The PDK used here is IHP SG13G2 with a modified .lib file: the timing, capacitance and power values were changed, while the .lef, .gds and wire RC files are unchanged. All results below are for the modified .lib, and differ from what the original PDK gives.

$ cat src/rtl/hocs_heartbeat_tx.sv
// hocs_heartbeat_tx: transmit end of the HOCS software-liveness heartbeat.
// Toggles heartbeat_signal once per accepted kick. A kick is accepted only
// with the right key and only after a cooldown window.
// Optional feature macro: HB_TX_BADKEY_LOCK_EN. When it is defined, a run of
// BAD_KEY_LIMIT consecutive bad keys forces LOCKED.
module hocs_heartbeat_tx #(
  parameter logic [15:0] KICK_KEY      = 16'hC0DE,
  parameter logic [15:0] MIN_GAP       = 16'd1000,
  parameter logic [3:0]  BAD_KEY_LIMIT = 4'd8
) (
  input  logic        clk,
  input  logic        rst_n,
  input  logic        enable,
  input  logic        system_locked,
  input  logic        kick_valid,
  input  logic [15:0] kick_key,
  output logic        kick_ready,
  output logic        heartbeat_signal,
  output logic        kick_accepted,
  output logic        kick_rejected,
  output logic [1:0]  err_code,
  output logic [3:0]  bad_key_cnt,
  output logic [1:0]  tx_state
);

  localparam int unsigned GAP_W = 16;
  localparam int unsigned CNT_W = 4;

  typedef enum logic [1:0] {
    ST_IDLE     = 2'b00,
    ST_ARMED    = 2'b01,
    ST_COOLDOWN = 2'b10,
    ST_LOCKED   = 2'b11
  } state_e;

  state_e             state_q, state_d;
  logic [GAP_W-1:0]   gap_cnt_q, gap_cnt_d;
  logic               heartbeat_q, heartbeat_d;
  logic               accepted_q, accepted_d;
  logic               rejected_q, rejected_d;
  logic [1:0]         err_q, err_d;
  logic [CNT_W-1:0]   bad_cnt_q, bad_cnt_d;

  logic               xfer;
  logic               key_ok;
  logic [CNT_W-1:0]   bad_cnt_inc;
  logic               lock_hit;

  assign kick_ready  = (state_q == ST_ARMED) || (state_q == ST_COOLDOWN);
  assign xfer        = kick_valid && kick_ready;
  assign key_ok      = (kick_key == KICK_KEY);
  assign bad_cnt_inc = (bad_cnt_q == {CNT_W{1'b1}}) ? bad_cnt_q : bad_cnt_q + CNT_W'(1);

`ifdef HB_TX_BADKEY_LOCK_EN
  assign lock_hit = (bad_cnt_inc == BAD_KEY_LIMIT);
`else
  logic unused_bad_key_limit;
  assign unused_bad_key_limit = ^BAD_KEY_LIMIT;
  assign lock_hit = 1'b0;
`endif

  // State and datapath registers with synchronous active-low reset
  always_ff @(posedge clk) begin
    if (!rst_n) begin
      state_q     <= ST_IDLE;
      gap_cnt_q   <= '0;
      heartbeat_q <= 1'b0;
      accepted_q  <= 1'b0;
      rejected_q  <= 1'b0;
      err_q       <= 2'b00;
      bad_cnt_q   <= '0;
    end else begin
      state_q     <= state_d;
      gap_cnt_q   <= gap_cnt_d;
      heartbeat_q <= heartbeat_d;
      accepted_q  <= accepted_d;
      rejected_q  <= rejected_d;
      err_q       <= err_d;
      bad_cnt_q   <= bad_cnt_d;
    end
  end

  // Next-state logic; lockout outranks enable and kicks
  always_comb begin
    state_d = state_q;
    if (system_locked) begin
      state_d = ST_LOCKED;
    end else begin
      unique case (state_q)
        ST_IDLE: begin
          if (enable) state_d = ST_ARMED;
        end
        ST_ARMED: begin
          if (!enable)                     state_d = ST_IDLE;
          else if (xfer && key_ok)         state_d = ST_COOLDOWN;
          else if (xfer && lock_hit)       state_d = ST_LOCKED;
        end
        ST_COOLDOWN: begin
          if (!enable)                          state_d = ST_IDLE;
          else if (xfer && !key_ok && lock_hit) state_d = ST_LOCKED;
          else if (gap_cnt_q <= GAP_W'(1))      state_d = ST_ARMED;
        end
        default: state_d = ST_LOCKED;
      endcase
    end
  end

  // Datapath updates: heartbeat, pulses, error code, counters
  always_comb begin
    heartbeat_d = heartbeat_q;
    accepted_d  = 1'b0;
    rejected_d  = 1'b0;
    err_d       = err_q;
    bad_cnt_d   = bad_cnt_q;
    gap_cnt_d   = gap_cnt_q;
    if (!system_locked) begin
      unique case (state_q)
        ST_IDLE: begin
          gap_cnt_d = '0;
        end
        ST_ARMED: begin
          if (!enable) begin
            gap_cnt_d = '0;
          end else if (xfer) begin
            if (key_ok) begin
              heartbeat_d = ~heartbeat_q;
              accepted_d  = 1'b1;
              bad_cnt_d   = '0;
              gap_cnt_d   = MIN_GAP;
            end else begin
              rejected_d = 1'b1;
              err_d      = 2'b01;
              bad_cnt_d  = bad_cnt_inc;
            end
          end
        end
        ST_COOLDOWN: begin
          if (!enable) begin
            gap_cnt_d = '0;
          end else begin
            gap_cnt_d = (gap_cnt_q == '0) ? '0 : gap_cnt_q - GAP_W'(1);
            if (xfer) begin
              rejected_d = 1'b1;
              if (key_ok) begin
                err_d = 2'b10;
              end else begin
                err_d     = 2'b11;
                bad_cnt_d = bad_cnt_inc;
              end
            end
          end
        end
        default: ;
      endcase
    end
  end

  assign heartbeat_signal = heartbeat_q;
  assign kick_accepted    = accepted_q;
  assign kick_rejected    = rejected_q;
  assign err_code         = err_q;
  assign bad_key_cnt      = bad_cnt_q;
  assign tx_state         = state_q;

endmodule

$ cat config.mk
export PLATFORM = ihp-sg13g2
export DESIGN_NAME = hocs_heartbeat_tx
export DESIGN_NICKNAME = d
export VERILOG_FILES = /design/src/rtl/hocs_heartbeat_tx.sv
export SDC_FILE = /design/constraint.sdc
export NUM_CORES = 1
export LEC_CHECK = 0
export BUFFER_PORTS_ARGS = -buffer_cell sg13g2_buf_4
export CAP_MARGIN = 20
export CORE_MARGIN = 20
export CORE_UTILIZATION = 50
export DETAILED_ROUTE_END_ITERATION = 10
export LIB_FILES = /design/modified/sg13g2_stdcell_typ_1p20V_25C.lib
export MAX_ROUTING_LAYER = Metal4
export PLACE_DENSITY_LB_ADDON = 0.3
export SLEW_MARGIN = 20
export SYNTH_ARGS = -nofsm -noshare
export SYNTH_HDL_FRONTEND = slang
export SYNTH_SLANG_ARGS = --single-unit
$ cat constraint.sdc
create_clock -name clk -period 2.65 [get_ports clk]
set_input_delay 0.795 -clock clk [delete_from_list [all_inputs] [get_ports clk]]
set_output_delay 0.795 -clock clk [all_outputs]
set_load 0.01 [all_outputs]
$ cat ihp-sg13g2_excerpts/config.mk
# Some lines of ihp-sg13g2/config.mk
# A value set with ?= is a default, which the design's own settings replace.
export DONT_USE_CELLS += \
sg13g2_lgcp_1 \
sg13g2_sighold \
sg13g2_slgcp_1 \
sg13g2_dfrbp_2
export MIN_ROUTING_LAYER    ?= Metal2
export MAX_ROUTING_LAYER    ?= Metal5
$ cat ihp-sg13g2_excerpts/tech.lef
# Some lines of ihp-sg13g2/lef/sg13g2_tech.lef
LAYER Metal1
  TYPE ROUTING ;
  DIRECTION HORIZONTAL ;
  PITCH 0.42 ;
  WIDTH 0.16 ;
END Metal1
LAYER Metal2
  TYPE ROUTING ;
  DIRECTION VERTICAL ;
  PITCH 0.48 ;
  WIDTH 0.20 ;
END Metal2
LAYER Metal3
  TYPE ROUTING ;
  DIRECTION HORIZONTAL ;
  PITCH 0.42 ;
  WIDTH 0.20 ;
END Metal3
LAYER Metal4
  TYPE ROUTING ;
  DIRECTION VERTICAL ;
  PITCH 0.48 ;
  WIDTH 0.20 ;
END Metal4
LAYER Metal5
  TYPE ROUTING ;
  DIRECTION HORIZONTAL ;
  PITCH 0.42 ;
  WIDTH 0.20 ;
END Metal5
# Some lines of ihp-sg13g2/lef/sg13g2_stdcell.lef
SITE CoreSite
  CLASS CORE ;
  SIZE 0.48 BY 3.78 ;
END CoreSite
$ cat ihp-sg13g2_excerpts/setRC.tcl
# Some lines of ihp-sg13g2/setRC.tcl
# kohm/um and pF/um, for estimates until the routed wires are extracted.
set_layer_rc -layer Metal2 -resistance 2.53519E-03 -capacitance 1.69121E-04
set_layer_rc -layer Metal3 -resistance 1.54329E-03 -capacitance 1.82832E-04
set_layer_rc -layer Metal4 -resistance 6.31424E-04 -capacitance 1.66454E-04
set_layer_rc -layer Metal5 -resistance 6.84051E-04 -capacitance 8.57431E-05
set_wire_rc -signal -resistance 2.07259E-03 -capacitance 1.73072E-04
set_wire_rc -clock -resistance 2.48603E-03 -capacitance 1.44812E-04
$ cat ihp-sg13g2_excerpts/modified/cells.lib
/* modified .lib (not the original values) */
/* An excerpt, not the whole library; the values are the modified ones that the flow read. Cells:
   for some kinds of gate, the type with the most total area after synthesis of the first run. It
   also covers part of the worst setup path after synthesis of the first run. Delay tables are given
   for some arcs of that path, cut to the rows and columns near its slews and loads. The other
   tables are samples, cut to their first index points. Everything else is left out. */
/* /design/modified/sg13g2_stdcell_typ_1p20V_25C.lib (modified) */
library (sg13g2_stdcell_typ_1p20V_25C) {
  delay_model : table_lookup;
  capacitive_load_unit (1,pf);
  leakage_power_unit : "1pW";
  time_unit : "1ns";
  voltage_unit : "1V";
  nom_voltage : 1.2;
  power_lut_template (POWER_7x7ds1) {
    variable_1 : input_transition_time;
    variable_2 : total_output_net_capacitance;
  }
  lu_table_template (TIMING_DELAY_7x7ds1) {
    variable_1 : input_net_transition;
    variable_2 : total_output_net_capacitance;
  }
  power_lut_template (passive_POWER_7x1ds1) {
    variable_1 : input_transition_time;
  }
  cell (sg13g2_a21oi_1) {
    area : 9.072;
    cell_leakage_power : 192.321;
    pin (Y) {
      direction : "output";
      function : "!((A1*A2)+B1)";
      max_capacitance : 0.3;
      timing () {
        related_pin : "A1";
        timing_sense : negative_unate;
        timing_type : combinational;
        cell_rise (TIMING_DELAY_7x7ds1) {
          index_1 ("0.0186, 0.0966, 0.174");
          index_2 ("0.001, 0.0234");
          values ( \
            "0.0487866, 0.185851", \
            "0.0755537, 0.219608", \
            "0.0902061, 0.24799" \
          );
        }
      }
      internal_power () {
        related_pin : "B1";
        rise_power (POWER_7x7ds1) {
          index_1 ("0.0186, 0.0966");
          index_2 ("0.001, 0.0234");
          values ( \
            "0.00222683, 0.00267113", \
            "0.0021678, 0.00242401" \
          );
        }
      }
    }
    pin (A1) {
      direction : "input";
      capacitance : 0.00343587;
    }
    pin (A2) {
      direction : "input";
      capacitance : 0.00347642;
    }
    pin (B1) {
      direction : "input";
      capacitance : 0.00328125;
    }
  }
  cell (sg13g2_and2_1) {
    area : 9.072;
    cell_leakage_power : 195.406;
    pin (X) {
      direction : "output";
      function : "(A*B)";
      max_capacitance : 0.3;
      timing () {
        related_pin : "A";
        timing_sense : positive_unate;
        timing_type : combinational;
        cell_rise (TIMING_DELAY_7x7ds1) {
          index_1 ("0.0186, 0.0966, 0.174");
          index_2 ("0.001, 0.0234, 0.039");
          values ( \
            "0.112043, 0.228289, 0.302147", \
            "0.166443, 0.284334, 0.358064", \
            "0.202143, 0.32143, 0.395541" \
          );
        }
      }
    }
    pin (A) {
      direction : "input";
      capacitance : 0.00355958;
    }
    pin (B) {
      direction : "input";
      capacitance : 0.00355057;
    }
  }
  cell (sg13g2_buf_2) {
    area : 9.072;
    cell_leakage_power : 246.901;
    pin (X) {
      direction : "output";
      function : "A";
      max_capacitance : 0.6;
      timing () {
        related_pin : "A";
        timing_sense : positive_unate;
        timing_type : combinational;
        cell_rise (TIMING_DELAY_7x7ds1) {
          index_1 ("0.0186, 0.0966");
          index_2 ("0.001, 0.0468");
          values ( \
            "0.0751315, 0.169111", \
            "0.125301, 0.220729" \
          );
        }
      }
    }
    pin (A) {
      direction : "input";
      capacitance : 0.00272403;
    }
  }
  cell (sg13g2_dfrbpq_1) {
    area : 48.9888;
    cell_leakage_power : 576.883;
    pin (Q) {
      direction : "output";
      function : "IQ";
      max_capacitance : 0.3;
      timing () {
        related_pin : "CLK";
        timing_sense : non_unate;
        timing_type : rising_edge;
        cell_rise (TIMING_DELAY_7x7ds1) {
          index_1 ("0.0186, 0.0966, 0.174");
          index_2 ("0.001, 0.0234");
          values ( \
            "0.236031, 0.33455", \
            "0.292763, 0.39215", \
            "0.331524, 0.430727" \
          );
        }
      }
    }
    pin (CLK) {
      direction : "input";
      capacitance : 0.00368367;
      internal_power () {
        rise_power (passive_POWER_7x1ds1) {
          index_1 ("0.0186, 0.0966, 0.174");
          values ( \
            "0.012041, 0.0116199, 0.0116487" \
          );
        }
      }
    }
    pin (D) {
      direction : "input";
      capacitance : 0.00188809;
    }
    pin (RESET_B) {
      direction : "input";
      capacitance : 0.00676526;
    }
    ff (IQ,IQN) {
      clear : "RESET_B'";
      clocked_on : "CLK";
      next_state : "D";
    }
  }
  cell (sg13g2_inv_1) {
    area : 5.4432;
    cell_leakage_power : 134.197;
    pin (Y) {
      direction : "output";
      function : "!(A)";
      max_capacitance : 0.3;
      timing () {
        related_pin : "A";
        timing_sense : negative_unate;
        timing_type : combinational;
        cell_rise (TIMING_DELAY_7x7ds1) {
          index_1 ("0.0186, 0.0966");
          index_2 ("0.001, 0.0234");
          values ( \
            "0.0261172, 0.107819", \
            "0.0505884, 0.161771" \
          );
        }
      }
    }
    pin (A) {
      direction : "input";
      capacitance : 0.00344094;
    }
  }
  cell (sg13g2_mux2_1) {
    area : 18.144;
    cell_leakage_power : 344.875;
    pin (X) {
      direction : "output";
      function : "(!S*A0)+(S*A1)";
      max_capacitance : 0.3;
      timing () {
        related_pin : "A0";
        timing_sense : positive_unate;
        timing_type : combinational;
        cell_rise (TIMING_DELAY_7x7ds1) {
          index_1 ("0.0186, 0.0966");
          index_2 ("0.001, 0.0234, 0.039");
          values ( \
            "0.093315, 0.176728, 0.229158", \
            "0.135262, 0.219067, 0.271612" \
          );
        }
      }
    }
    pin (A0) {
      direction : "input";
      capacitance : 0.0025303;
    }
    pin (A1) {
      direction : "input";
      capacitance : 0.002625;
    }
    pin (S) {
      direction : "input";
      capacitance : 0.00459578;
    }
  }
  cell (sg13g2_nand4_1) {
    area : 10.8864;
    cell_leakage_power : 173.986;
    pin (Y) {
      direction : "output";
      function : "!(A*B*C*D)";
      max_capacitance : 0.3;
      timing () {
        related_pin : "C";
        timing_sense : negative_unate;
        timing_type : combinational;
        cell_rise (TIMING_DELAY_7x7ds1) {
          index_1 ("0.0966, 0.174, 0.3294");
          index_2 ("0.001, 0.0234");
          values ( \
            "0.0588679, 0.128849", \
            "0.0753573, 0.161406", \
            "0.0973773, 0.213076" \
          );
        }
      }
      internal_power () {
        related_pin : "D";
        rise_power (POWER_7x7ds1) {
          index_1 ("0.0186, 0.0966");
          index_2 ("0.001, 0.0234");
          values ( \
            "0.00374472, 0.00368457", \
            "0.00342031, 0.00355109" \
          );
        }
      }
    }
    pin (A) {
      direction : "input";
      capacitance : 0.00301458;
    }
    pin (B) {
      direction : "input";
      capacitance : 0.00316086;
    }
    pin (C) {
      direction : "input";
      capacitance : 0.00318052;
    }
    pin (D) {
      direction : "input";
      capacitance : 0.00314931;
    }
  }
  cell (sg13g2_nor3_1) {
    area : 9.072;
    cell_leakage_power : 174.004;
    pin (Y) {
      direction : "output";
      function : "!(A+B+C)";
      max_capacitance : 0.3;
      timing () {
        related_pin : "A";
        timing_sense : negative_unate;
        timing_type : combinational;
        cell_rise (TIMING_DELAY_7x7ds1) {
          index_1 ("0.0186, 0.0966");
          index_2 ("0.001, 0.0234");
          values ( \
            "0.0974936, 0.350015", \
            "0.129972, 0.38479" \
          );
        }
      }
    }
    pin (A) {
      direction : "input";
      capacitance : 0.00310131;
    }
    pin (B) {
      direction : "input";
      capacitance : 0.00311293;
    }
    pin (C) {
      direction : "input";
      capacitance : 0.00298572;
    }
  }
  cell (sg13g2_o21ai_1) {
    area : 9.072;
    cell_leakage_power : 129.173;
    pin (Y) {
      direction : "output";
      function : "!((A1+A2)*B1)";
      max_capacitance : 0.3;
      timing () {
        related_pin : "A1";
        timing_sense : negative_unate;
        timing_type : combinational;
        cell_rise (TIMING_DELAY_7x7ds1) {
          index_1 ("0.0186, 0.0966");
          index_2 ("0.001, 0.0234, 0.039");
          values ( \
            "0.0581521, 0.194555, 0.287956", \
            "0.082953, 0.222748, 0.316395" \
          );
        }
      }
    }
    pin (A1) {
      direction : "input";
      capacitance : 0.003911;
    }
    pin (A2) {
      direction : "input";
      capacitance : 0.0038751;
    }
    pin (B1) {
      direction : "input";
      capacitance : 0.00372317;
    }
  }
  cell (sg13g2_or4_1) {
    area : 14.5152;
    cell_leakage_power : 153.895;
    pin (X) {
      direction : "output";
      function : "(A+B+C+D)";
      max_capacitance : 0.3;
      timing () {
        related_pin : "A";
        timing_sense : positive_unate;
        timing_type : combinational;
        cell_fall (TIMING_DELAY_7x7ds1) {
          index_1 ("0.0186, 0.0966, 0.174");
          index_2 ("0.001, 0.0234");
          values ( \
            "0.301847, 0.442733", \
            "0.344266, 0.485119", \
            "0.374866, 0.516733" \
          );
        }
      }
      timing () {
        related_pin : "D";
        timing_sense : positive_unate;
        timing_type : combinational;
        cell_fall (TIMING_DELAY_7x7ds1) {
          index_1 ("0.0186, 0.0966, 0.174");
          index_2 ("0.001, 0.0234, 0.039");
          values ( \
            "0.227962, 0.368451, 0.436323", \
            "0.269853, 0.410916, 0.478172", \
            "0.308688, 0.450397, 0.518147" \
          );
        }
      }
    }
    pin (A) {
      direction : "input";
      capacitance : 0.00266549;
    }
    pin (B) {
      direction : "input";
      capacitance : 0.00257206;
    }
    pin (C) {
      direction : "input";
      capacitance : 0.00253832;
    }
    pin (D) {
      direction : "input";
      capacitance : 0.00245376;
    }
  }
  cell (sg13g2_tiehi) {
    area : 7.2576;
    cell_leakage_power : 92.3251;
    pin (L_HI) {
      direction : "output";
      function : "1";
    }
  }
  cell (sg13g2_xor2_1) {
    area : 14.5152;
    cell_leakage_power : 279.074;
    pin (X) {
      direction : "output";
      function : "(A^B)";
      max_capacitance : 0.3;
      timing () {
        related_pin : "A";
        timing_sense : non_unate;
        timing_type : combinational;
        cell_rise (TIMING_DELAY_7x7ds1) {
          index_1 ("0.0186, 0.0966, 0.174");
          index_2 ("0.001, 0.0234, 0.039");
          values ( \
            "0.0581389, 0.18876, 0.278223", \
            "0.0864662, 0.221529, 0.311283", \
            "0.103801, 0.249114, 0.339619" \
          );
        }
      }
    }
    pin (A) {
      direction : "input";
      capacitance : 0.00700923;
    }
    pin (B) {
      direction : "input";
      capacitance : 0.00626544;
    }
  }
}
The following results are with the modified .lib, not the original.
# [Word-level counts from Yosys, hierarchy flattened]
# Cells that the tools add are included.
[classes] add_sub_neg=2 multipliers=0 n_div=0 magnitude_cmp=1 eq_ne=15 n_shift=0 n_mux=35 bitwise=6 n_reduce_logical=14
[op_table] operator="16-bit 2-to-1 mux" count=5
[op_table] operator="16-bit case mux with 3 select lines" count=1
[op_table] operator="4-bit 2-to-1 mux" count=7
[op_table] operator="2-bit 2-to-1 mux" count=11
[op_table] operator="16-bit == test (second input constant)" count=1
[op_table] operator="16-bit by 1-bit less-or-equal comparator with 1-bit output (second input constant)" count=1
[op_table] operator="16-bit zero test" count=1
[op_table] operator="16-bit by 1-bit subtractor with 16-bit output (second input constant)" count=1
[op_table] operator="7-bit AND reduction" count=2
[op_table] operator="2-bit inequality test (second input constant)" count=6
[op_table] operator="3-bit inequality test (second input constant)" count=3
[op_table] operator="4-bit by 3-bit inequality test with 1-bit output (second input constant)" count=2
[op_table] operator="4-bit case mux with 2 select lines" count=1
[op_table] operator="1-bit 2-to-1 mux" count=7
[op_table] operator="1-bit NOT" count=6
[op_table] operator="2-bit case mux with 3 select lines" count=1
[op_table] operator="5-bit AND reduction" count=1
[op_table] operator="5-bit OR reduction" count=1
[op_table] operator="4-bit by 1-bit adder with 4-bit output (second input constant)" count=1
[op_table] operator="4-bit == test (second input constant)" count=1
[op_table] operator="2-bit case mux with 2 select lines" count=1
[op_table] operator="4-bit AND reduction" count=1
[op_table] operator="3-bit AND reduction" count=1
[op_table] operator="3-bit nonzero test" count=1
[op_table] operator="other kinds (8)" count=9
[totals] ff_bits=27 latchBits=0 ram_bits=0 mem_bits_ro=0 input_bits=21 out_inout_bits=12 word_cells=80 n_memories=0

# [Depth between registers and ports, before layout]
# Gate-level depths: netlist of the first run.
[logic_depth] word_depth=8 mapped_depth=8 depth_no_buf=5

# [Least setup slack after synthesis of the first run]
# Ideal clock, no wire load.
[synth_timing] kind="input -> register" start="input port kick_key[0]" end="register gap_cnt_q[9]" setup_time_ps=187 arrival_time_ps=2040 required_time_ps=2463 slack_ps=423 path_stages=4 n_path_buf=0 cell_sequence="or4_1 or4_1 or4_1 nand4_1"
[synth_via] elab_chain_len=3
[synth_lines] element="from (decl)" line="16" rtl="input logic [15:0] kick_key,"
[synth_lines] element="16-bit == test" line="51" rtl="assign key_ok = (kick_key == KICK_KEY);"
[synth_lines] element="3-bit inequality test (no line)"
[synth_lines] element="4-bit AND reduction (no line)"
[synth_lines] element="to (signal assigned)" line="74" rtl="gap_cnt_q <= gap_cnt_d;"
[synth_lines] element="to (decl)" line="37" rtl="logic [GAP_W-1:0] gap_cnt_q, gap_cnt_d;"
# Every way passes these cells.
# A chain may end at the register's enable or synchronous reset.

# [Worst setup path in the final report of the first run]
[layout_timing] start="input port kick_key[0]" end="register bad_cnt_q[0] (netlist: bad_key_cnt[0])"
[layout_via] elab_chain_len=5
[layout_lines] element="16-bit == test *" line="51"
[layout_lines] element="4-bit 2-to-1 mux" line="125" rtl="if (key_ok) begin"
[layout_lines] element="4-bit 2-to-1 mux" line="124" rtl="end else if (xfer) begin"
[layout_lines] element="4-bit 2-to-1 mux" line="122" rtl="if (!enable) begin"
[layout_lines] element="4-bit case mux with 2 select lines" line="117" rtl="unique case (state_q)"
[layout_lines] element="to (signal assigned)" line="79" rtl="bad_cnt_q <= bad_cnt_d;"
[layout_lines] element="to (decl)" line="42" rtl="logic [CNT_W-1:0] bad_cnt_q, bad_cnt_d;"
# Mark *: on every way between the ends. The rest lies on a longest branch, timed or not. The select of a mux whose other input is x is not followed.

# [Cells and area after synthesis of the first run, for the excerpt's cell types]
[synth_cell_usage] lib_cell="dfrbpq_1" count=27 area_um2=1322.7
[synth_cell_usage] lib_cell="nand4_1" count=17 area_um2=185.1
[synth_cell_usage] lib_cell="a21oi_1" count=19 area_um2=172.4
[synth_cell_usage] lib_cell="o21ai_1" count=16 area_um2=145.2
[synth_cell_usage] lib_cell="nor3_1" count=13 area_um2=117.9
[synth_cell_usage] lib_cell="or4_1" count=7 area_um2=101.6
[synth_cell_usage] lib_cell="and2_1" count=7 area_um2=63.5
[synth_cell_usage] lib_cell="buf_2" count=6 area_um2=54.4
[synth_cell_usage] lib_cell="inv_1" count=9 area_um2=49.0
[synth_cell_usage] lib_cell="mux2_1" count=1 area_um2=18.1
[synth_cell_usage] lib_cell="xor2_1" count=1 area_um2=14.5
[synth_cell_usage] lib_cell="tiehi" count=1 area_um2=7.3
[synth_cell_usage] lib_cell="other types (18)" count=97 area_um2=954.3
[synth_cell_usage] lib_cell="all cells" count=221 area_um2=3206.0

# [Slew, load and delay along the worst setup path after synthesis of the first run]
# Ideal clock, no wire load.
[synth_path_start] kind="input -> register" port_arrival_ns=0.7950
[synth_path_arcs] lib_cell="or4_1" pins="A to X" edge_in_out="fall to fall" input_slew_ns=0.0000 fanout=3 output_load_pF=0.0113 cell_delay_ns=0.3565 t_out_ns=1.1515
[synth_path_arcs] lib_cell="or4_1" pins="A to X" edge_in_out="fall to fall" input_slew_ns=0.1111 fanout=5 output_load_pF=0.0181 cell_delay_ns=0.4574 t_out_ns=1.6090
[synth_path_arcs] lib_cell="or4_1" pins="D to X" edge_in_out="fall to fall" input_slew_ns=0.1466 fanout=4 output_load_pF=0.0121 cell_delay_ns=0.3650 t_out_ns=1.9740
[synth_path_arcs] lib_cell="nand4_1" pins="C to Y" edge_in_out="fall to rise" input_slew_ns=0.1165 fanout=1 output_load_pF=0.0019 cell_delay_ns=0.0660 t_out_ns=2.0400
[synth_path_end] arrival_time_ns=2.0400 required_time_ns=2.4634 slack_ns=0.4234

The following results are with the modified .lib, not the original.
==> results of run 1 <==
==> worst max-delay path: cells and delay by family <==
kind / cells / cell delay [ns]
mux: 1 / 0.26
simple gates: 3 / 0.79
buf+inv: 2 / 0.40
compound gates: 1 / 0.07
==> per-stage QoR <==
stage / power (mW) / setup slack (ns) / util [%]
4_1_cts: 0.8890 / 0.4540 / 65.63
5_1_grt: 0.9173 / 0.3200 / 65.63
2_1_floorplan: 0.6892 / 0.4234 / -
3_3_place_gp: 0.7250 / 0.1748 / 64.19
6_report: 0.8835 / 0.4374 / 65.63
3_5_place_dp: 0.7273 / 0.1550 / 64.19
==> state kept, by name (all words and copies together) (netlist names) <==
| name | cells |
|---|---|
| heartbeat_signal | 1 |
| kick_accepted | 1 |
| bad_key_cnt | 4 |
| tx_state | 2 |
| kick_rejected | 1 |
| err_code | 2 |
| gap_cnt_q | 16 |
==> per-layer routing <==
| metal | GRT usage, % | up-vias | wire, um |
|---|---|---|---|
| Metal1 | - | 942 | - |
| Metal4 | 0 | 0 | 222 |
| Metal3 | 10.41 | 48 | 3135 |
| Metal5 | - | - | 0 |
| Metal2 | 16.24 | 822 | 3214 |
==> cells by family (layout without fill, tap and decap cells) <==
| kind of cell | count (synthesis) | after routing | synth area share, % |
|---|---|---|---|
| XOR/XNOR | 1 | 1 | 0.4528 |
| flip-flops | 27 | 27 | 41.26 |
| multiplexers | 1 | 1 | 0.5659 |
| other | 1 | 27 | 0.2264 |
| AO/OA/AOI/OAI | 46 | 46 | 14.60 |
| buffers and inverters | 22 | 63 | 5.037 |
| AND/OR/NAND/NOR | 123 | 123 | 37.86 |
==> cell type report <==
class                           count  area, um^2
Clock buffer                        6       87.09
Sequential cell                    27        1323
Fill cell                         332        2070
Tie cell                           27       196.0
Multi-Input combinational cell    171        1715
Inverter                            9       48.99
Timing Repair Buffer               48       584.2
==> worst min path at each step <==
stage                        from       endpoint  slack, ns
floorplan           gap_cnt_q[11]  gap_cnt_q[11]       0.37
global placement    gap_cnt_q[11]  gap_cnt_q[11]       0.39
detailed placement  gap_cnt_q[11]  gap_cnt_q[11]       0.40
CTS                 gap_cnt_q[11]  gap_cnt_q[11]       0.43
global route        gap_cnt_q[11]  gap_cnt_q[11]       0.45
finish              gap_cnt_q[11]  gap_cnt_q[11]       0.42
==> power by group through the flow <==
stage                     registers [mW]  logic, mW  clock network, mW
after floorplan                    0.623     0.0664                  0
after global placement             0.623      0.102                  0
after detailed placement           0.623      0.104                  0
after CTS                          0.609      0.105              0.176
after global routing               0.608      0.117              0.193
final                              0.610      0.106              0.168
==> synthesized netlist by cell type, types with 2 or more instances <==
cell      number
a21oi_2        2
or3_1          2
nor4_1         6
nand4_1       17
nand2_1       17
or4_1          7
a221oi_1       5
nand3_1       15
nor3_1        13
inv_1          9
a21o_1         3
buf_2          6
a21oi_1       19
or2_1          4
and2_1         7
nand2b_1       6
nor2_1        16
and3_1         3
buf_1          6
nor4_2         4
o21ai_1       16
dfrbpq_1      27
nor2b_1        4
==> key figures, run 1 <==
CTS
  • Total number of clock tree sinks: 27
  • Number of H-tree levels: 2
  • Clock network latency to the later pin of the worst-skew pair: 0.27 ns
  • Number of buffers created by CTS: 5
  • Clock-pin slew reported for the worst setup and hold paths after clock tree synthesis: 0.08 ns
  • Clock Root Buffer: buf_4
  • Number of buffers on the longest clock path: 2
  • Gates resized, CTS repair: 0
  • Clock tree from TritonCTS: done
  • Hold-fix buffers at CTS: 0
  • Count of buffers added by post-CTS timing repair for setup: 0

Route
  • Total vias in the final route: 1812
  • Iteration count of the initial detailed-routing pass: 4
  • Detail-routed net length per standard cell: 22.82 um
  • Average vias per placed instance: 6.292
  • Initial drt markers: 99
  • DRC violations left: 0
  • Post-route ant nets: 0
  • Sum of routed wire length over all layers: 6571 um

Synthesis
  • Yosys Warn Count: 1
  • Mean post-synth cell area: 14.51 um^2
  • Synthesis-stage register bit count: 27
  • Share of the synthesized area in the top cell type: 41.26%
  • Number of cells produced by synthesis: 221
  • Cell area after synthesis: 0.003206 mm^2
  • Largest area contributor in the synthesized netlist: dfrbpq_1
  • Dominant cells by area after synthesis: dfrbpq_1 41%, nand4_1 5.8%, a21oi_1 5.4%
  • Main flop type after synthesis: dfrbpq_1
  • Sequential-to-total area share from yosys stat: 41.26%
  • Netlist cell types: 30

Final layout
  • Count of non-filler cells in the finished layout: 288
  • Final instance area: 0.003954 mm^2
  • Most common cell after layout, fill and taps aside: buf_4
  • Area Growth Syn to Fin: 23.32%
  • Most frequent cells in the layout: 38 x buf_4, 27 x dfrbpq_1, 27 x tiehi
  • Total inserted antenna cells: 0
  • Fraction of final layout cells sized beyond drive strength 1: 15.97%
  • NumNets Final: 310

Floorplan
  • Horizontal die dimension: 120.1 um
  • Die footprint: 0.01442 mm^2
  • Well tap count: 0
  • Height of the chip: 120.1 um
  • Area of the core: 0.006024 mm^2
  • Top Ports: 33
  • Std cell rows: 20
  • Initial core utilization: 53.22%

Timing
  • Hold Worst Slack: 0.4211 ns
  • Total negative slack for setup checks: 0 ns
  • Relative slew margins: 80.32%
  • Maximum operating frequency: 0.4520 GHz
  • Tightest Pin Transition: 0.4934 ns
  • Worst Clk Skew: 0.006246 ns
  • Final setup fails: 0
  • Time the worst path needs with I/O delays and setup: 2.213 ns
  • Pins over their slew limit: 0
  • Unrepaired setup endpoints after global routing: no
  • Final count of hold timing violations: 0
  • Final worst-path cycle share: 83.50%
  • Number of max-fanout violations in the final report: 0

Critical path
  • Critical Path Fanout Max: 8
  • Arrival @ worst endpoint: 2.31 ns
  • Startpoint of the most critical setup path: kick_key[0]
  • Logic depth of the worst register-to-register path: 5
  • Crit Reg-Reg Startpoint: gap_cnt_q[8]
  • Slowest stage cell, crit path: or4_1
  • Classification of the worst setup path: primary input to flop
  • Required time reported for the critical path endpoint: 2.75 ns
  • CP Launch Type: primary input
  • Worst R2R Setup Slack: 0.66 ns
  • Critical R2R Capture: gap_cnt_q[14]
  • Critical path capture point: bad_key_cnt[0]
  • Cell Chain, Critical Path: buf_4, or4_1, nor4_2, buf_1, mux2_1, nor2_1, a21oi_1
  • Endpoint class of the critical path: flop
  • Largest stage delay, worst path: 0.40 ns

Pwr
  • Clock share of power: 19.0%
  • Worst ir drop on vdd: 0.002518 V
  • Pwr per Cell Area: 223.5 mW/mm^2
  • Flop pwr share: 69.0%
  • Switching power summed over all nets: 0.1725 mW
  • Internal power of the cells: 0.7108 mW
  • Total leakage power: 222.7 nW
  • Switching portion of total power: 19.53%
  • Combinational group share of total power: 12.0%

Global route
  • Largest net degree at the start of global routing: 9
  • First-pass GRT wire length: 10750 um
  • Global route total overflow: 0
  • Number of global-route vias before repair: 1793
  • Initial antenna violation count: 0
  • Aggregate global-route resource usage: 9.037%

Placement
  • Half-perimeter wire length after placement: 5234 um
  • Number of port buffers: 32
  • Gp weighted congestion: 0.6096
  • Post-Place Cell Area: 0.003866 mm^2
  • Placed cell count: 282

Run
  • Number of max-cap violations: 0

Worst hold path
  • Path category of the worst min-delay check: flop to flop
  • Number of cells traversed by the worst hold path: 2

Run status
  • Status: completed
Power figures use the tool's default switching activity.
==> run 2: changes to the inputs <==
==> constraint.sdc (replaced) <==
create_clock -name clk -period 1.8 [get_ports clk]
set_input_delay 0.54 -clock clk [delete_from_list [all_inputs] [get_ports clk]]
set_output_delay 0.54 -clock clk [all_outputs]
set_load 0.01 [all_outputs]
The following results are with the modified .lib, not the original.
==> key figures, run 2 (same netlist as run 1, synthesis figures left out) <==
Run status
  • Status: finished, violations left
  • Violated checks: setup timing

Global route
  • Global route total overflow: 0
  • Initial antenna violation count: 0
  • Number of global-route vias before repair: 1928
  • Largest net degree at the start of global routing: 9
  • First-pass GRT wire length: 11110 um
  • Aggregate global-route resource usage: 9.481%

Floorplan
  • Horizontal die dimension: 120.1 um
  • Std cell rows: 20
  • Initial core utilization: 53.22%
  • Well tap count: 0
  • Area of the core: 0.006024 mm^2
  • Top Ports: 33
  • Height of the chip: 120.1 um
  • Die footprint: 0.01442 mm^2

Timing
  • Number of max-fanout violations in the final report: 0
  • Unrepaired setup endpoints after global routing: yes
  • Hold Worst Slack: 0.4567 ns
  • Relative slew margins: 84.24%
  • Final worst-path cycle share: 106.1%
  • Total negative slack for setup checks: -0.7650 ns
  • Final setup fails: 13
  • Worst Clk Skew: 0.01359 ns
  • Pins over their slew limit: 0
  • Maximum operating frequency: 0.5235 GHz
  • Time the worst path needs with I/O delays and setup: 1.910 ns
  • Final count of hold timing violations: 0
  • Post-route setup slack: -0.1103 ns
  • Tightest Pin Transition: 0.3952 ns

Route
  • DRC violations left: 0
  • Initial drt markers: 122
  • Post-route ant nets: 0
  • Total vias in the final route: 1921
  • Sum of routed wire length over all layers: 7007 um
  • Detail-routed net length per standard cell: 21.49 um
  • Iteration count of the initial detailed-routing pass: 6
  • Average vias per placed instance: 5.893

Pwr
  • Pwr per Cell Area: 299.2 mW/mm^2
  • Worst ir drop on vdd: 0.002134 V
  • Switching portion of total power: 20.22%
  • Total power: 1.343 mW
  • Clock share of power: 19.0%
  • Internal power of the cells: 1.071 mW
  • Combinational group share of total power: 14.1%
  • Flop pwr share: 66.9%
  • Total leakage power: 184.2 nW
  • Switching power summed over all nets: 0.2715 mW

Final layout
  • Fraction of final layout cells sized beyond drive strength 1: 22.09%
  • Largest register FFs: 16
  • Most frequent cells in the layout: 40 x buf_1, 38 x buf_4, 27 x tiehi
  • Final Core Density: 74.49%
  • Total of fill cells in the finished design: 304
  • Total inserted antenna cells: 0
  • NumNets Final: 348
  • Most common cell after layout, fill and taps aside: buf_1
  • Register with the most flip-flops: gap_cnt_q
  • Area Growth Syn to Fin: 39.95%

Critical path
  • Arrival @ worst endpoint: 2.02 ns
  • Critical Path Fanout Max: 4
  • CP Launch Type: primary input
  • Endpoint class of the critical path: flop
  • Required time reported for the critical path endpoint: 1.91 ns
  • Classification of the worst setup path: primary input to flop

CTS
  • Number of buffers created by CTS: 5
  • Clock tree from TritonCTS: done
  • Number of buffers on the longest clock path: 2
  • Clock-pin slew reported for the worst setup and hold paths after clock tree synthesis: 0.08 ns
  • Number of H-tree levels: 2
  • Clock Root Buffer: buf_4
  • Total number of clock tree sinks: 27
  • Hold-fix buffers at CTS: 0
  • Clock network latency to the later pin of the worst-skew pair: 0.29 ns

Placement
  • Number of port buffers: 32
  • Gp weighted congestion: 0.6918
  • Half-perimeter wire length after placement: 5326 um
  • Worst Setup Slack post-DPL: -0.4276 ns

Worst hold path
  • Path category of the worst min-delay check: flop to flop

Run
  • Number of max-cap violations: 0
-- run 2: changes by cell type in the layout (fill, tap and decap cells not counted), moves of 2 or more --
cell,before,now
buf_1,14,40
buf_8,0,9
a21oi_1,19,13
a21oi_2,2,8
buf_2,2,4
dfrbpq_1,27,25
dfrbpq_2,0,2
nand2_1,17,15
nand2_2,0,2
-- run 2: final timing paths --
path / start / endpoint / slack, ns / cells past startpoint
min reg2reg: gap_cnt_q[11] / gap_cnt_q[11] / 0.46 / 2
max: kick_key[11] / bad_key_cnt[2] / -0.11 / 7
min: gap_cnt_q[11] / gap_cnt_q[11] / 0.46 / 2
max reg2reg: gap_cnt_q[1] / gap_cnt_q[9] / 0.04 / 6
-- run 2: timing repair --
item | CTS | global route
pin swaps | 7 | 10
setup buffers | 3 | 8
resized for setup | 17 | 10
endpoints found under the setup margin | 20 | 24
-- run 2: critical path, stage by stage --
cell	delay (ns)
buf_16	0.07
or4_1	0.41
or4_1	0.45
buf_1	0.15
a22oi_1	0.14
and2_1	0.20
nor3_1	0.06
-- run 2: layout make-up --
| cell class | count | area (um^2) | share of cell area (%) |
|---|---|---|---|
| Clock buffer | 6 | 87.09 | 1.941 |
| Inverter | 9 | 48.99 | 1.092 |
| Multi-Input combinational cell | 171 | 1780 | 39.67 |
| Sequential cell | 27 | 1326 | 29.56 |
| Tie cell | 27 | 196.0 | 4.367 |
| Timing Repair Buffer | 86 | 1049 | 23.37 |
-- run 2: power by group through the flow --
| stage | registers, mW | logic (mW) | clock network, mW |
|---|---|---|---|
| 2_1_floorplan | 0.917 | 0.110 | 0 |
| 3_3_place_gp | 0.917 | 0.164 | 0 |
| 3_5_place_dp | 0.917 | 0.166 | 0 |
| 4_1_cts | 0.898 | 0.176 | 0.261 |
| 5_1_grt | 0.897 | 0.205 | 0.286 |
| 6_report | 0.898 | 0.190 | 0.255 |
-- run 2: per-layer routing --
| layer | GRT usage (%) | vias up | wire length [um] |
|---|---|---|---|
| Metal3 | 11.09 | 42 | 3229 |
| Metal4 | 0 | 0 | 177 |
| Metal5 | - | - | 0 |
| Metal2 | 16.81 | 859 | 3599 |
| Metal1 | - | 1020 | - |
-- run 2: stage by stage --
step / instance area [um^2] / cells
floorplan: 3495 / 247
global placement: 4122 / 309
detailed placement: 4122 / 309
CTS: 4338 / 318
global route: 4487 / 326
finish: 4487 / 326
